--- src/rtl/core_pkg.sv ---
// Shared core definitions: datapath widths, branch opcodes and the branch
// decode helpers used by both fetch and execute.
package core_pkg;
  localparam int ADDR_W  = 11;
  localparam int INSTR_W = 14;

  localparam logic [2:0]         OP_GOTO_HI   = 3'b101;
  localparam logic [2:0]         OP_CALL_HI   = 3'b100;
  localparam logic [INSTR_W-1:0] INSTR_RETURN = 14'h0008;
  localparam logic [INSTR_W-1:0] INSTR_NOP    = 14'h0000;

  function automatic logic is_goto(input logic [INSTR_W-1:0] w);
    return w[INSTR_W-1 -: 3] == OP_GOTO_HI;
  endfunction

  function automatic logic is_call(input logic [INSTR_W-1:0] w);
    return w[INSTR_W-1 -: 3] == OP_CALL_HI;
  endfunction

  function automatic logic is_return(input logic [INSTR_W-1:0] w);
    return w == INSTR_RETURN;
  endfunction
endpackage

--- src/rtl/return_stack.sv ---
// Circular hardware return stack. Pushing when full overwrites the oldest
// entry; popping when empty still returns mem[sp-1]. Both raise sticky flags.
module return_stack #(
  parameter int DEPTH = 8,
  parameter int W     = 11
) (
  input  logic                     clk,
  input  logic                     rst,
  input  logic                     push,
  input  logic                     pop,
  input  logic [W-1:0]             push_data,
  output logic [W-1:0]             pop_data,
  output logic [$clog2(DEPTH):0]   count,
  output logic                     overflow,
  output logic                     underflow
);
  localparam int PW = $clog2(DEPTH);
  localparam logic [PW:0] FULL = (PW+1)'(DEPTH);

  logic [W-1:0]  mem [DEPTH];
  logic [PW-1:0] sp, sp_m1;

  assign sp_m1    = sp - PW'(1);
  assign pop_data = mem[sp_m1];

  // Storage needs no reset; occupancy tracking decides what is meaningful.
  always_ff @(posedge clk)
    if (!rst && push) mem[sp] <= push_data;

  always_ff @(posedge clk) begin
    if (rst) begin
      sp        <= '0;
      count     <= '0;
      overflow  <= 1'b0;
      underflow <= 1'b0;
    end else if (push) begin
      sp <= sp + PW'(1);
      if (count == FULL) overflow <= 1'b1;
      else               count    <= count + (PW+1)'(1);
    end else if (pop) begin
      sp <= sp_m1;
      if (count == '0) underflow <= 1'b1;
      else             count     <= count - (PW+1)'(1);
    end
  end
endmodule

--- src/rtl/instr_fetch_unit.sv ---
// Fetch stage: drives the ROM address from PC, registers the ROM word into IR
// and resolves GOTO/CALL/RETURN in the fetch cycle so taken branches cost no bubble.
module instr_fetch_unit #(
  parameter int              ADDR_W      = 11,
  parameter int              INSTR_W     = 14,
  parameter int              STACK_DEPTH = 8,
  parameter logic [ADDR_W-1:0] RESET_VEC = '0
) (
  input  logic               clk,
  input  logic               rst,
  output logic [ADDR_W-1:0]  Rom_addr_out,
  input  logic [INSTR_W-1:0] Rom_data_in,
  input  logic               stall_in,
  input  logic               flush_in,
  input  logic               redirect_valid_in,
  input  logic [ADDR_W-1:0]  redirect_addr_in,
  output logic [INSTR_W-1:0] IR_out,
  output logic [ADDR_W-1:0]  IR_pc_out,
  output logic               IR_valid_out,
  output logic               stack_overflow_out,
  output logic               stack_underflow_out
);
  import core_pkg::*;

  logic [ADDR_W-1:0] pc, pc_inc, pc_next, pop_data;
  logic              fetch_ok, w_goto, w_call, w_ret, push, pop;
  logic [$clog2(STACK_DEPTH):0] count;

  assign Rom_addr_out = pc;
  assign pc_inc       = pc + ADDR_W'(1);

  // The word is only decoded when it will actually be issued to execute.
  assign fetch_ok = !redirect_valid_in && !stall_in && !flush_in;
  assign w_goto   = is_goto(Rom_data_in);
  assign w_call   = is_call(Rom_data_in);
  assign w_ret    = is_return(Rom_data_in);
  assign push     = fetch_ok && w_call;
  assign pop      = fetch_ok && w_ret;

  always_comb begin
    pc_next = pc_inc;
    if (w_goto || w_call) pc_next = Rom_data_in[ADDR_W-1:0];
    else if (w_ret)       pc_next = pop_data;
  end

  always_ff @(posedge clk) begin
    if (rst) begin
      pc           <= RESET_VEC;
      IR_out       <= INSTR_NOP;
      IR_pc_out    <= '0;
      IR_valid_out <= 1'b0;
    end else if (redirect_valid_in) begin
      pc           <= redirect_addr_in;
      IR_out       <= INSTR_NOP;
      IR_valid_out <= 1'b0;
    end else if (stall_in) begin
      pc <= pc;
    end else if (flush_in) begin
      pc           <= pc_inc;
      IR_out       <= INSTR_NOP;
      IR_valid_out <= 1'b0;
    end else begin
      pc           <= pc_next;
      IR_out       <= Rom_data_in;
      IR_pc_out    <= pc;
      IR_valid_out <= 1'b1;
    end
  end

  return_stack #(.DEPTH(STACK_DEPTH), .W(ADDR_W)) u_stack (
    .clk       (clk),
    .rst       (rst),
    .push      (push),
    .pop       (pop),
    .push_data (pc_inc),
    .pop_data  (pop_data),
    .count     (count),
    .overflow  (stack_overflow_out),
    .underflow (stack_underflow_out)
  );
endmodule

--- config.mk ---
export PLATFORM = ihp-sg13g2
export DESIGN_NAME = instr_fetch_unit
export DESIGN_NICKNAME = d
export VERILOG_FILES = /design/src/rtl/core_pkg.sv /design/src/rtl/return_stack.sv /design/src/rtl/instr_fetch_unit.sv
export SDC_FILE = /design/constraint.sdc
export NUM_CORES = 1
export LEC_CHECK = 0
export BUFFER_PORTS_ARGS = -buffer_cell sg13g2_buf_2
export CAP_MARGIN = 10
export CORE_ASPECT_RATIO = 0.5
export CORE_UTILIZATION = 40
export CTS_BUF_LIST = sg13g2_buf_8
export DETAILED_ROUTE_END_ITERATION = 6
export HOLD_SLACK_MARGIN = 0.05
export PLACE_DENSITY = 0.58
export SLEW_MARGIN = 20
export SYNTH_ARGS = -nofsm -noshare
export SYNTH_HDL_FRONTEND = slang
export SYNTH_HIERARCHICAL = 1
export SYNTH_SLANG_ARGS = --single-unit
--- constraint.sdc ---
create_clock -name clk -period 1.4 [get_ports clk]
set_input_delay 0.07 -clock clk [delete_from_list [all_inputs] [get_ports clk]]
set_output_delay 0.07 -clock clk [all_outputs]
set_load 0.02 [all_outputs]
Word-level counts from Yosys, hierarchy flattened. Memories as Yosys holds them, arrays and structs flattened. Index checks and enable logic that the tools add are counted.

Register bits after elaboration: 46. Memory bits (writable): 88. Bits of input ports: 30. Output and inout port bits: 39. Memories kept: 1. Word-level logic and storage cells: 57.

Memory list: u_stack.mem (depth 8, bits a word 11, rd ports 1, clocked after memory_dff 0, wr ports 1, RTL line return_stack.sv:20) `logic [W-1:0] mem [DEPTH];`.

Add/sub/neg operators: 5. Equality and inequality tests: 7. Muxes and demuxes: 15. Bitwise gates (word level): 4. Reductions and logical operators: 17.

Operators with widths (count): two-way mux 11 bit (5); two-way mux 4 bit (4); == test 14 x 4 -> 1 bit (second input constant) (1); two-way mux 14 bit (1); adder 11 x 1 -> 11 bit (second input constant) (1); AND reduction 3 bit (3); == test 3 bit (second input constant) (2); two-way mux 3 bit (2); logical AND 1 bit (5); adder 4 x 1 -> 4 bit (second input constant) (1); == test 4 bit (second input constant) (1); logical NOT 1 bit (4); logical NOT 4 bit (1); inequality test 2 x 1 -> 1 bit (second input constant) (2); inverter 1 bit (4); subtractor 4 x 1 -> 4 bit (second input constant) (1); adder 3 x 1 -> 3 bit (second input constant) (1); two-way mux 1 bit (3); subtractor 3 x 1 -> 3 bit (second input constant) (1); inequality test 2 bit (second input constant) (1); AND reduction 2 bit (1); nonzero test 2 bit (1); OR reduction 2 bit (1); logical OR 1 bit (1).

Depth between registers and ports, before layout. Gate-level depths: netlist (run 1).

Depth in word-level cells: 7. Depth in mapped cells: 10. Gate-level depth less buffers: 8.

Cells and area by module. Netlist (run 1), hierarchy kept.

Modules (own cells, without submodules): return_stack (cells an instance 323, area an instance 8574.8 µm², sequential area each 4751.9 µm², times used 1); instr_fetch_unit (cells an instance 241, area an instance 3747.8 µm², sequential area each 1812.6 µm², times used 1).

Least setup slack after synthesis (run 1). Ideal clock, no wire load.

Path type: input to register. Start: input redirect_valid_in. End: memory u_stack.mem[2][2]. Cell stages on the path: 9. Slack: -0.024 ns. Library setup time: 0.122 ns. Required time: 1.278 ns. Arrival: 1.302 ns. Buffers on the path: 2. Path through: inv_1 > nand3_1 > buf_1 > nor3_1 > nor2b_2 > nand2_2 > nor3_2 > buf_8 > mux2_1.

Word-level cells in the longest chain between the ends: 7.

RTL lines: from (decl) (RTL line instr_fetch_unit.sv:15) `input logic redirect_valid_in,`; logical NOT 1 bit (RTL line instr_fetch_unit.sv:33) `assign fetch_ok = !redirect_valid_in && !stall_in && !flush_in;`; logical AND 1 bit (2 in series) (RTL line instr_fetch_unit.sv:33); logical AND 1 bit (RTL line instr_fetch_unit.sv:37) `assign push = fetch_ok && w_call;`; via push (RTL line instr_fetch_unit.sv:26) `logic fetch_ok, w_goto, w_call, w_ret, push, pop;`; logical AND 1 bit (RTL line return_stack.sv:28) `if (!rst && push) mem[sp] <= push_data;`; two-way mux 1 bit (RTL line return_stack.sv:28); two-way mux 1 bit (not written as such) (RTL line return_stack.sv:28); to (decl) (RTL line return_stack.sv:20).

The timed path passes the listed nets, and every way through them passes these cells.

Worst setup path in the final report (run 1).
Start: input Rom_data_in[5]. End: register u_stack.count[2].

Word-level cells in the longest chain between the ends: 4.

RTL lines: from (decl) (RTL line instr_fetch_unit.sv:12) `input logic [INSTR_W-1:0] Rom_data_in,`; == test 14 x 4 -> 1 bit (RTL line core_pkg.sv:21) `return w == INSTR_RETURN;`; logical AND 1 bit (RTL line instr_fetch_unit.sv:38) `assign pop = fetch_ok && w_ret;`; via pop (RTL line instr_fetch_unit.sv:26); nonzero test 2 bit (no line); AND reduction 3 bit (no line); to (signal assigned) (RTL line return_stack.sv:39) `else count <= count + (PW+1)'(1);`; to (signal assigned) (RTL line return_stack.sv:43) `else count <= count - (PW+1)'(1);`; to (decl) (RTL line return_stack.sv:13) `output logic [$clog2(DEPTH):0] count,`.

The timed path passes the listed nets, and every way through them passes these cells. A chain may end at the register's enable or synchronous reset.

==> results.tsv, run 1 <==
metric	value	unit
worst-path-max-fanout	6	
grt_start_max_net_pins	17	
grt_util_metal2	17.25	%
clock-sinks	134	
synthDistinctLibCells	41	
p_per_area	614.2	mW/mm²
totalWireLength	25250	µm
h-tree-depth	5	
clk_pin_slew_worst_paths	20	ps
rows	32	
cts_setup_buffers	0	
drive_above_1_share	18.60	%
worstReg2RegEnd	Rom_addr_out[4]	
crit_end	u_stack/count[2]	
cp-end-kind	flip-flop	
via_count	5082	
io_pins	69	
cp.required	1570	ps
holdWs	80.81	ps
hold_class	primary input to flip-flop	
fin_skew	11.25	ps
diodes	0	
placed_cell_area	0.01404	mm²
reg2reg_from	u_stack/sp[0]	
finalHoldViolCount	0	
dieArea	0.04507	mm²
final_max_slew_viol_count	0	
yosys_warnings	4	
reg2regPathDepth	6	
grt_pass1_vias	5615	
avgRoutedWirePerCell	28.46	µm
antenna_found_initial	0	
drt_iter0_markers	239	
ir_worst_vdd	0.01053	V
netlist_instances	564	
yosysSeqAreaShare	53.27	%
crit_path_start	Rom_data_in[5]	
drt-pass1-iter-count	4	
finalCritPeriodShare	99.81	%
die_w	283.2	µm
top_usage_layer	Metal2	
max-slew-margin-rel	86.11	%
drv_fanout	1	
pre_cts_ws	-82.27	ps
outcome	finished with violations	
die_y	159.1	µm
metal4_usage	0.1631	%
initial_core_util	41.13	%
violations	fanout limit	
final-setup-viol-count	0	
setup_ws	2.729	ps
max_freq	715.7	MHz
worstPathArrival	1570	ps
drcViolationCount	0	
worst-setup-path-type	primary input to flip-flop	
numCtsBuffers	49	
area_growth_syn_to_layout	27.11	%
coreArea	0.02996	mm²
cts_tree	built	
clock_latency	310	ps
final.min_clock_period	1397	ps
nFillCells	1626	
grtUsagemetal3	13.44	%
tightest_slew	348.2	ps
ys_ff_latch	134	
grt_pass1_wl	39660	µm
max-cap-violations	0	
gp_congestion	0.4699	
power.total	0.009621	W
p_leak	993.3	nW
drtAntennaViolNets	0	
vias_per_cell	5.729	
finalNetCount	913	
r2r_slack	80	ps
start_kind	primary input	
final_area	0.01566	mm²
tap_cells	0	
grt_usage	7.623	%
syn_avg_cell_area	21.85	µm²
grt-ovfl-total	0	
cts-root-buf	buf_8	
clk_path_buf_depth	3	
hpwl	18910	µm
syn_area	0.01232	mm²
portBuffers	68	
rsz0062_at_grt	true	
stage by stage:
stage	setup TNS [ps]	instances	utilization [%]
2_1_floorplan	0	696	-
3_3_place_gp	-433.3	807	46.86
3_5_place_dp	-332.9	807	46.86
4_1_cts	0	887	52.21
5_1_grt	-251.8	887	52.28
6_report	0	887	52.28
placed cells by master, fill, tap and decap left out, drive strengths merged, types with 5 or more instances in the layout:
master       instances
buf                204
nor2                41
nor2b               10
a22oi               21
dlygate4sd3         25
tiehi              134
mux4                20
a21oi               36
xnor2               12
mux2               101
nand2               40
a21o                 9
nand3                8
dfrbpq             134
a221oi               8
inv                 16
nor3                 7
nor4                 5
nand2b              10
o21ai               25
layer usage:
| metal | routed length, µm | vias to the layer above | part of all wire [%] |
|---|---|---|---|
| Metal3 | 12330 | 83 | 49 |
| Metal4 | 400 | 6 | 1.6 |
| Metal2 | 12500 | 2321 | 50 |
| Metal1 | - | 2672 | - |
| Metal5 | 19 | - | 0.075 |
what timing repair did:
action,4_1_cts,5_1_grt
gates resized for setup,2,6
hold endpoints to repair,25,0
pin swaps,0,1
endpoints found under the setup margin,4,12
hold buffers,25,0
how the worst min path moves through the flow:
stage,from,slack [ps],to,cells after the start
after floorplan,redirect_valid_in,180,Rom_addr_out[4],2
after global placement,u_stack/underflow,270,u_stack/underflow,2
after detailed placement,u_stack/underflow,280,u_stack/underflow,2
after CTS,Rom_data_in[11],60,IR_out[11],4
after global routing,stall_in,70,Rom_addr_out[4],3
final,redirect_addr_in[2],80,Rom_addr_out[2],5
critical path, cell delays in order:
cell	delay, ps
dlygate4sd3_1	360
buf_2	100
nor2_1	80
and3_2	160
nand2_1	90
nor2_1	110
nand2b_1	210
mux2_1	170
a221oi_1	160
nor2_1	50
final cells by class:
class,instances,area [µm²],area share (%)
inverters,10,54.43,0.3475
flip-flops and latches,134,6566,41.92
multi-input cells,374,5117,32.67
clock buffers,49,1156,7.379
repair buffers,180,1765,11.27
clock inverters,6,32.66,0.2085
tie cells,134,972.5,6.209
sequential cells by signal (all words and copies together) (netlist names):
register / cells
u_stack/mem: 88
u_stack/sp: 3
u_stack/count: 4
u_stack/overflow: 1
IR_out: 14
Rom_addr_out: 11
IR_valid_out: 1
u_stack/underflow: 1
IR_pc_out: 11
cells in the mapped netlist, drive strengths merged:
library cell  instances  area share [%]
nand3                 8            0.59
a21oi                36             2.7
mux4                 20             6.2
nor2                 41             2.6
nor4                  5            0.62
or2                   1           0.074
buf                  44             4.8
nand3b                1            0.10
nand2b               10            0.78
dfrbpq              134              53
or4                   3            0.38
inv                  10            0.44
and3                  2            0.21
or3                   3            0.31
nand2                40             2.4
and2                  2            0.15
nor2b                10            0.77
and4                  3            0.35
a22oi                21             1.8
xor2                  3            0.35
mux2                101              15
xnor2                12             1.4
tiehi                 2            0.12
a221oi                8            0.94
a21o                  9            0.93
nand4                 3            0.27
nor3                  7            0.69
o21ai                25             1.8
report_power, final:
| part | internal, W | switching (W) | total [W] |
|---|---|---|---|
| clock network | 0.00257 | 0.00128 | 0.00384 |
| logic | 0.000180 | 0.000284 | 0.000464 |
| registers | 0.00528 | 0.0000326 | 0.00531 |
| total | 0.00803 | 0.00159 | 0.00962 |
kinds of logic after synthesis:
group	share of synthesized area, %
flip-flops	53.27
buffers and inverters	5.271
other	0.1178
XOR/XNOR	1.767
AND/OR/NAND/NOR	10.29
multiplexers	21.07
AO/OA/AOI/OAI	8.210
No activity file was read; power rests on OpenSTA's default activity.
==> run 2, diff against run 1 <==
--- a/config.mk
+++ b/config.mk
@@ -11,6 +11,7 @@
 export CORE_UTILIZATION = 40
 export CTS_BUF_LIST = sg13g2_buf_8
 export DETAILED_ROUTE_END_ITERATION = 6
+export GPL_TIMING_DRIVEN = 0
 export HOLD_SLACK_MARGIN = 0.05
 export PLACE_DENSITY = 0.58
 export SLEW_MARGIN = 20
==> results.tsv, run 2 (synthesized netlist as in run 1, its figures left out) <==
metric	value	unit
outcome	finished with violations	
violations	fanout limit	
initial_core_util	41.13	%
vias_per_cell	5.641	
grt_start_max_net_pins	17	
grt_usage	7.788	%
cts_tree	built	
start_kind	flip-flop	
final_area	0.01673	mm²
via_count	5269	
portBuffers	67	
cp-end-kind	flip-flop	
r2r_slack	30	ps
p_per_area	578.0	mW/mm²
max-slew-margin-rel	87.22	%
die_y	159.1	µm
final_cell_mix	tiehi, dfrbpq_1, mux2_1, buf_2, buf_1	
drive_above_1_share	22.06	%
antenna_found_initial	0	
drt_iter0_markers	206	
clock_latency	300	ps
worstPathArrival	1530	ps
drtAntennaViolNets	0	
drv_fanout	1	
h-tree-depth	5	
totalWireLength	26510	µm
largest_reg_flops	88	
reg2regPathDepth	11	
largest-register	u_stack/mem	
hold_depth	5	
hold-path-endpoint	Rom_addr_out[2]	
crit_path_start	u_stack/sp[0]	
critPathSlowestCell	dfrbpq_2	
final.min_clock_period	1366	ps
pre_cts_ws	-954.0	ps
final-setup-viol-count	0	
cts-root-buf	buf_8	
numCtsBuffers	49	
p_leak	951.1	nW
path_cells	buf_8 -> buf_16 -> buf_16 -> buf_16 -> mux4_1 -> mux2_1 -> inv_2 -> nor4_2 -> a21oi_1 -> a21o_1 -> a221oi_1	
io_pins	69	
grt_pass1_wl	40650	µm
crit_top_cell	buf_16	
finalCritPeriodShare	97.57	%
avgRoutedWirePerCell	28.38	µm
placed_cell_area	0.01412	mm²
area_growth_syn_to_layout	35.72	%
clock-sinks	134	
dieArea	0.04507	mm²
tightest_slew	320.5	ps
worst-setup-path-type	flip-flop to flip-flop	
power.total	0.009667	W
rsz0062_at_grt	true	
cp.required	1560	ps
gp_congestion	0.4487	
finalHoldViolCount	0	
biggestRegsByFlops	u_stack/mem (88), IR_out (14)	
reg2reg_from	u_stack/sp[0]	
cpPeakStageDelay	230	ps
max-cap-violations	0	
rows	32	
hpwl	19040	µm
tap_cells	0	
hold_class	primary input to flip-flop	
die_w	283.2	µm
ir_worst_vdd	0.01203	V
hp-start	redirect_valid_in	
setup_ws	34.08	ps
max_freq	732.1	MHz
diodes	0	
final_common_cell	tiehi	
grt-ovfl-total	0	
clk_path_buf_depth	3	
clk_pin_slew_worst_paths	20	ps
fin_skew	5.103	ps
coreArea	0.02996	mm²
worstReg2RegEnd	Rom_addr_out[0]	
worst-path-max-fanout	8	
final_max_slew_viol_count	0	
drt-pass1-iter-count	4	
drcViolationCount	0	
finalNetCount	960	
grt_pass1_vias	5685	
## run 2: final cells by class
type | count | area, µm²
fill | 1581 | 13230
sequential | 134 | 6574
multi-input combinational | 374 | 5135
timing repair buffer | 186 | 2188
clock buffer | 49 | 1156
tie | 134 | 972.5
buffer | 41 | 580.6
inverter | 10 | 87.09
clock inverter | 6 | 32.66
## run 2: layer usage
layer	routed length [µm]	global-route usage, %	vias up	share of wire (%)
Metal5	0	0	-	0
Metal4	448	0.03837	0	1.7
Metal3	12130	12.97	98	46
Metal2	13930	18.72	2401	53
Metal1	-	-	2770	-
## run 2: worst max-delay path by stage
| stage | end | slack (ps) | depth (start not counted) |
|---|---|---|---|
| final | Rom_addr_out[0] | 30 | 11 |
| after global routing | Rom_addr_out[0] | -50 | 11 |
| after CTS | Rom_addr_out[0] | 2 | 12 |
| after detailed placement | u_stack/mem[3][8] | -950 | 12 |
| after global placement | u_stack/mem[2][7] | -540 | 10 |
| after floorplan | Rom_addr_out[0] | 30 | 10 |
## run 2: where the power goes
part / internal (W) / switching [W]
Clock: 0.00257 / 0.00128
Sequential: 0.00528 / 0.0000460
Combinational: 0.000213 / 0.000278
Total: 0.00806 / 0.00160
## run 2: stage by stage
| step | hold WS, ps | TNS [ps] | instances | utilization (%) |
|---|---|---|---|---|
| after global placement | 195.1 | -43080 | 763 | 46.38 |
| final | 81.04 | 0 | 934 | 55.83 |
| after floorplan | 180.8 | 0 | 696 | - |
| after CTS | 60.81 | 0 | 909 | 54.66 |
| after detailed placement | 184.5 | -75620 | 794 | 47.14 |
| after global routing | 71.44 | -110.3 | 934 | 55.83 |
## run 2: worst max-delay path, delay by kind of cell (launching register included)
family          cells  cell delay [ps]
mux                 2              210
flops               1              230
simple gates        1              120
buf+inv             5              340
compound gates      3              320
## run 2: repair_timing
item | in CTS | in global routing
setup endpoints to repair | 108 | 96
setup buffers | 37 | 30
hold buffers | 30 | 1
hold endpoints to repair | 27 | 6
pin swaps | 16 | 19
gates resized for setup | 70 | 28
==> run 3, diff against run 2 <==
--- a/config.mk
+++ b/config.mk
@@ -13,7 +13,6 @@
 export DETAILED_ROUTE_END_ITERATION = 6
 export GPL_TIMING_DRIVEN = 0
 export HOLD_SLACK_MARGIN = 0.05
-export PLACE_DENSITY = 0.58
 export SLEW_MARGIN = 20
 export SYNTH_ARGS = -nofsm -noshare
 export SYNTH_HDL_FRONTEND = slang
==> results.tsv, run 3 (synthesized netlist as in run 1, its figures left out) <==
metric	value	unit
outcome	finished with violations	
violations	fanout limit, setup timing	
max_freq	681.8	MHz
biggestRegsByFlops	u_stack/mem (88), IR_out (14)	
hp-start	redirect_valid_in	
cts-root-buf	buf_8	
reg2reg_from	u_stack/sp[0]	
drcViolationCount	0	
final_cell_mix	tiehi, dfrbpq_1, mux2_1, buf_2, buf_8	
hpwl	18680	µm
crit_family	compound AO/OA/AOI/OAI gates	
clock_latency	300	ps
hold_depth	4	
cts_tree	built	
final_area	0.01658	mm²
largest-register	u_stack/mem	
drtAntennaViolNets	0	
p_leak	965.1	nW
finalNetCount	949	
coreArea	0.02996	mm²
tap_cells	0	
cp-end-kind	flip-flop	
critPathSlowestCell	dfrbpq_2	
initial_core_util	41.13	%
fin_util	55.35	%
final.min_clock_period	1467	ps
tightest_slew	303.3	ps
antenna_found_initial	0	
numCtsBuffers	49	
largest_reg_flops	88	
worst-path-max-fanout	6	
final-setup-viol-count	1	
drv_fanout	1	
gp_congestion	0.4423	
start_kind	flip-flop	
placed_cell_area	0.01412	mm²
via_count	5359	
grt_pass1_vias	5636	
io_pins	69	
die_w	283.2	µm
r2r_slack	-70	ps
area_growth_syn_to_layout	34.57	%
max-cap-violations	0	
totalWireLength	26050	µm
final_cells	923	
p_per_area	581.1	mW/mm²
grt-ovfl-total	0	
vias_per_cell	5.806	
cp.required	1540	ps
finalHoldViolCount	0	
crit_top_cell	buf_16	
portBuffers	67	
drt_iter0_markers	284	
dp.cells	794	
fin_skew	8.119	ps
hold_class	primary input to flip-flop	
cpPeakStageDelay	230	ps
final_max_slew_viol_count	0	
final_common_cell	tiehi	
rows	32	
dieArea	0.04507	mm²
diodes	0	
drive_above_1_share	21.78	%
max-slew-margin-rel	87.90	%
clk_pin_slew_worst_paths	30	ps
avgRoutedWirePerCell	28.22	µm
reg2regPathDepth	11	
worstReg2RegEnd	Rom_addr_out[0]	
setup_ws	-66.67	ps
ir_worst_vdd	0.02611	V
path_cells	buf_8 -> buf_16 -> buf_16 -> buf_16 -> mux4_1 -> mux2_1 -> inv_2 -> nor4_2 -> a21oi_2 -> a21o_1 -> a221oi_1	
crit_buf_inv	5	
h-tree-depth	5	
grt_start_max_net_pins	17	
rsz0062_at_grt	true	
drt-pass1-iter-count	4	
worst-setup-path-type	flip-flop to flip-flop	
grt_pass1_wl	39910	µm
die_y	159.1	µm
finalCritPeriodShare	104.8	%
clock-sinks	134	
clk_path_buf_depth	3	
hold-path-endpoint	IR_out[13]	
grt_usage	7.625	%
worstPathArrival	1610	ps
[run 3: cell types whose count changed in the layout (fill, tap and decap cells not counted), moves of 2 or more]
| cell | before | now |
|---|---|---|
| buf_8 | 72 | 74 |
| buf_4 | 6 | 2 |
| buf_1 | 75 | 72 |
| buf_2 | 85 | 82 |
| dlygate4sd3_1 | 31 | 29 |
[run 3: layout make-up]
class	instances	area (µm²)
Inverter	10	81.65
Clock buffer	49	1156
Tie cell	134	972.5
Timing Repair Buffer	175	2039
Sequential cell	134	6572
Clock inverter	6	32.66
Multi-Input combinational cell	374	5138
Fill cell	1543	13380
Buffer	41	591.5
[run 3: per-layer routing]
layer | vias up | GRT usage [%] | wire length (µm)
Metal4 | 5 | 0.08633 | 918
Metal3 | 129 | 12.32 | 11490
Metal1 | 2745 | - | -
Metal5 | - | 0 | 47
Metal2 | 2480 | 18.77 | 13590
[run 3: per-stage QoR]
| stage | hold slack [ps] | power, W | TNS (ps) | worst slack (ps) |
|---|---|---|---|---|
| after floorplan | 180.8 | 0.005595 | 0 | 29.06 |
| after global placement | 193.3 | 0.005749 | -40520 | -513.3 |
| after detailed placement | 183.6 | 0.005760 | -73540 | -906.2 |
| after CTS | 51.85 | 0.009648 | -73.35 | -46.42 |
| after global routing | 59.59 | 0.009923 | -345.5 | -135.8 |
| final | 71.24 | 0.009638 | -66.67 | -66.67 |
[run 3: what timing repair did]
| action | CTS | global route |
|---|---|---|
| pin swaps | 19 | 17 |
| setup buffers | 29 | 25 |
| hold buffers | 28 | 1 |
| resized for setup | 65 | 34 |
| setup endpoints to repair | 107 | 88 |
| hold endpoints to repair | 26 | 1 |
[run 3: how the worst max path moves through the flow]
stage	startpoint	end	slack, ps	cells after the start
6_report	u_stack/sp[0]	Rom_addr_out[0]	-70	11
5_1_grt	u_stack/sp[0]	Rom_addr_out[0]	-140	11
4_1_cts	u_stack/sp[1]	Rom_addr_out[0]	-50	11
3_5_place_dp	redirect_valid_in	u_stack/mem[2][7]	-910	12
3_3_place_gp	redirect_valid_in	u_stack/mem[2][7]	-510	10
2_1_floorplan	u_stack/sp[1]	Rom_addr_out[0]	30	10
[run 3: worst min-delay path, cell delays in order]
cell	delay (ps)
buf_8	70
inv_8	30
nand2_1	100
nor2_1	60
[run 3: power breakdown]
| part | switching, W | total, W | internal (W) |
|---|---|---|---|
| sequential | 0.0000458 | 0.00533 | 0.00528 |
| clock | 0.00126 | 0.00383 | 0.00257 |
| combinational | 0.000276 | 0.000485 | 0.000208 |
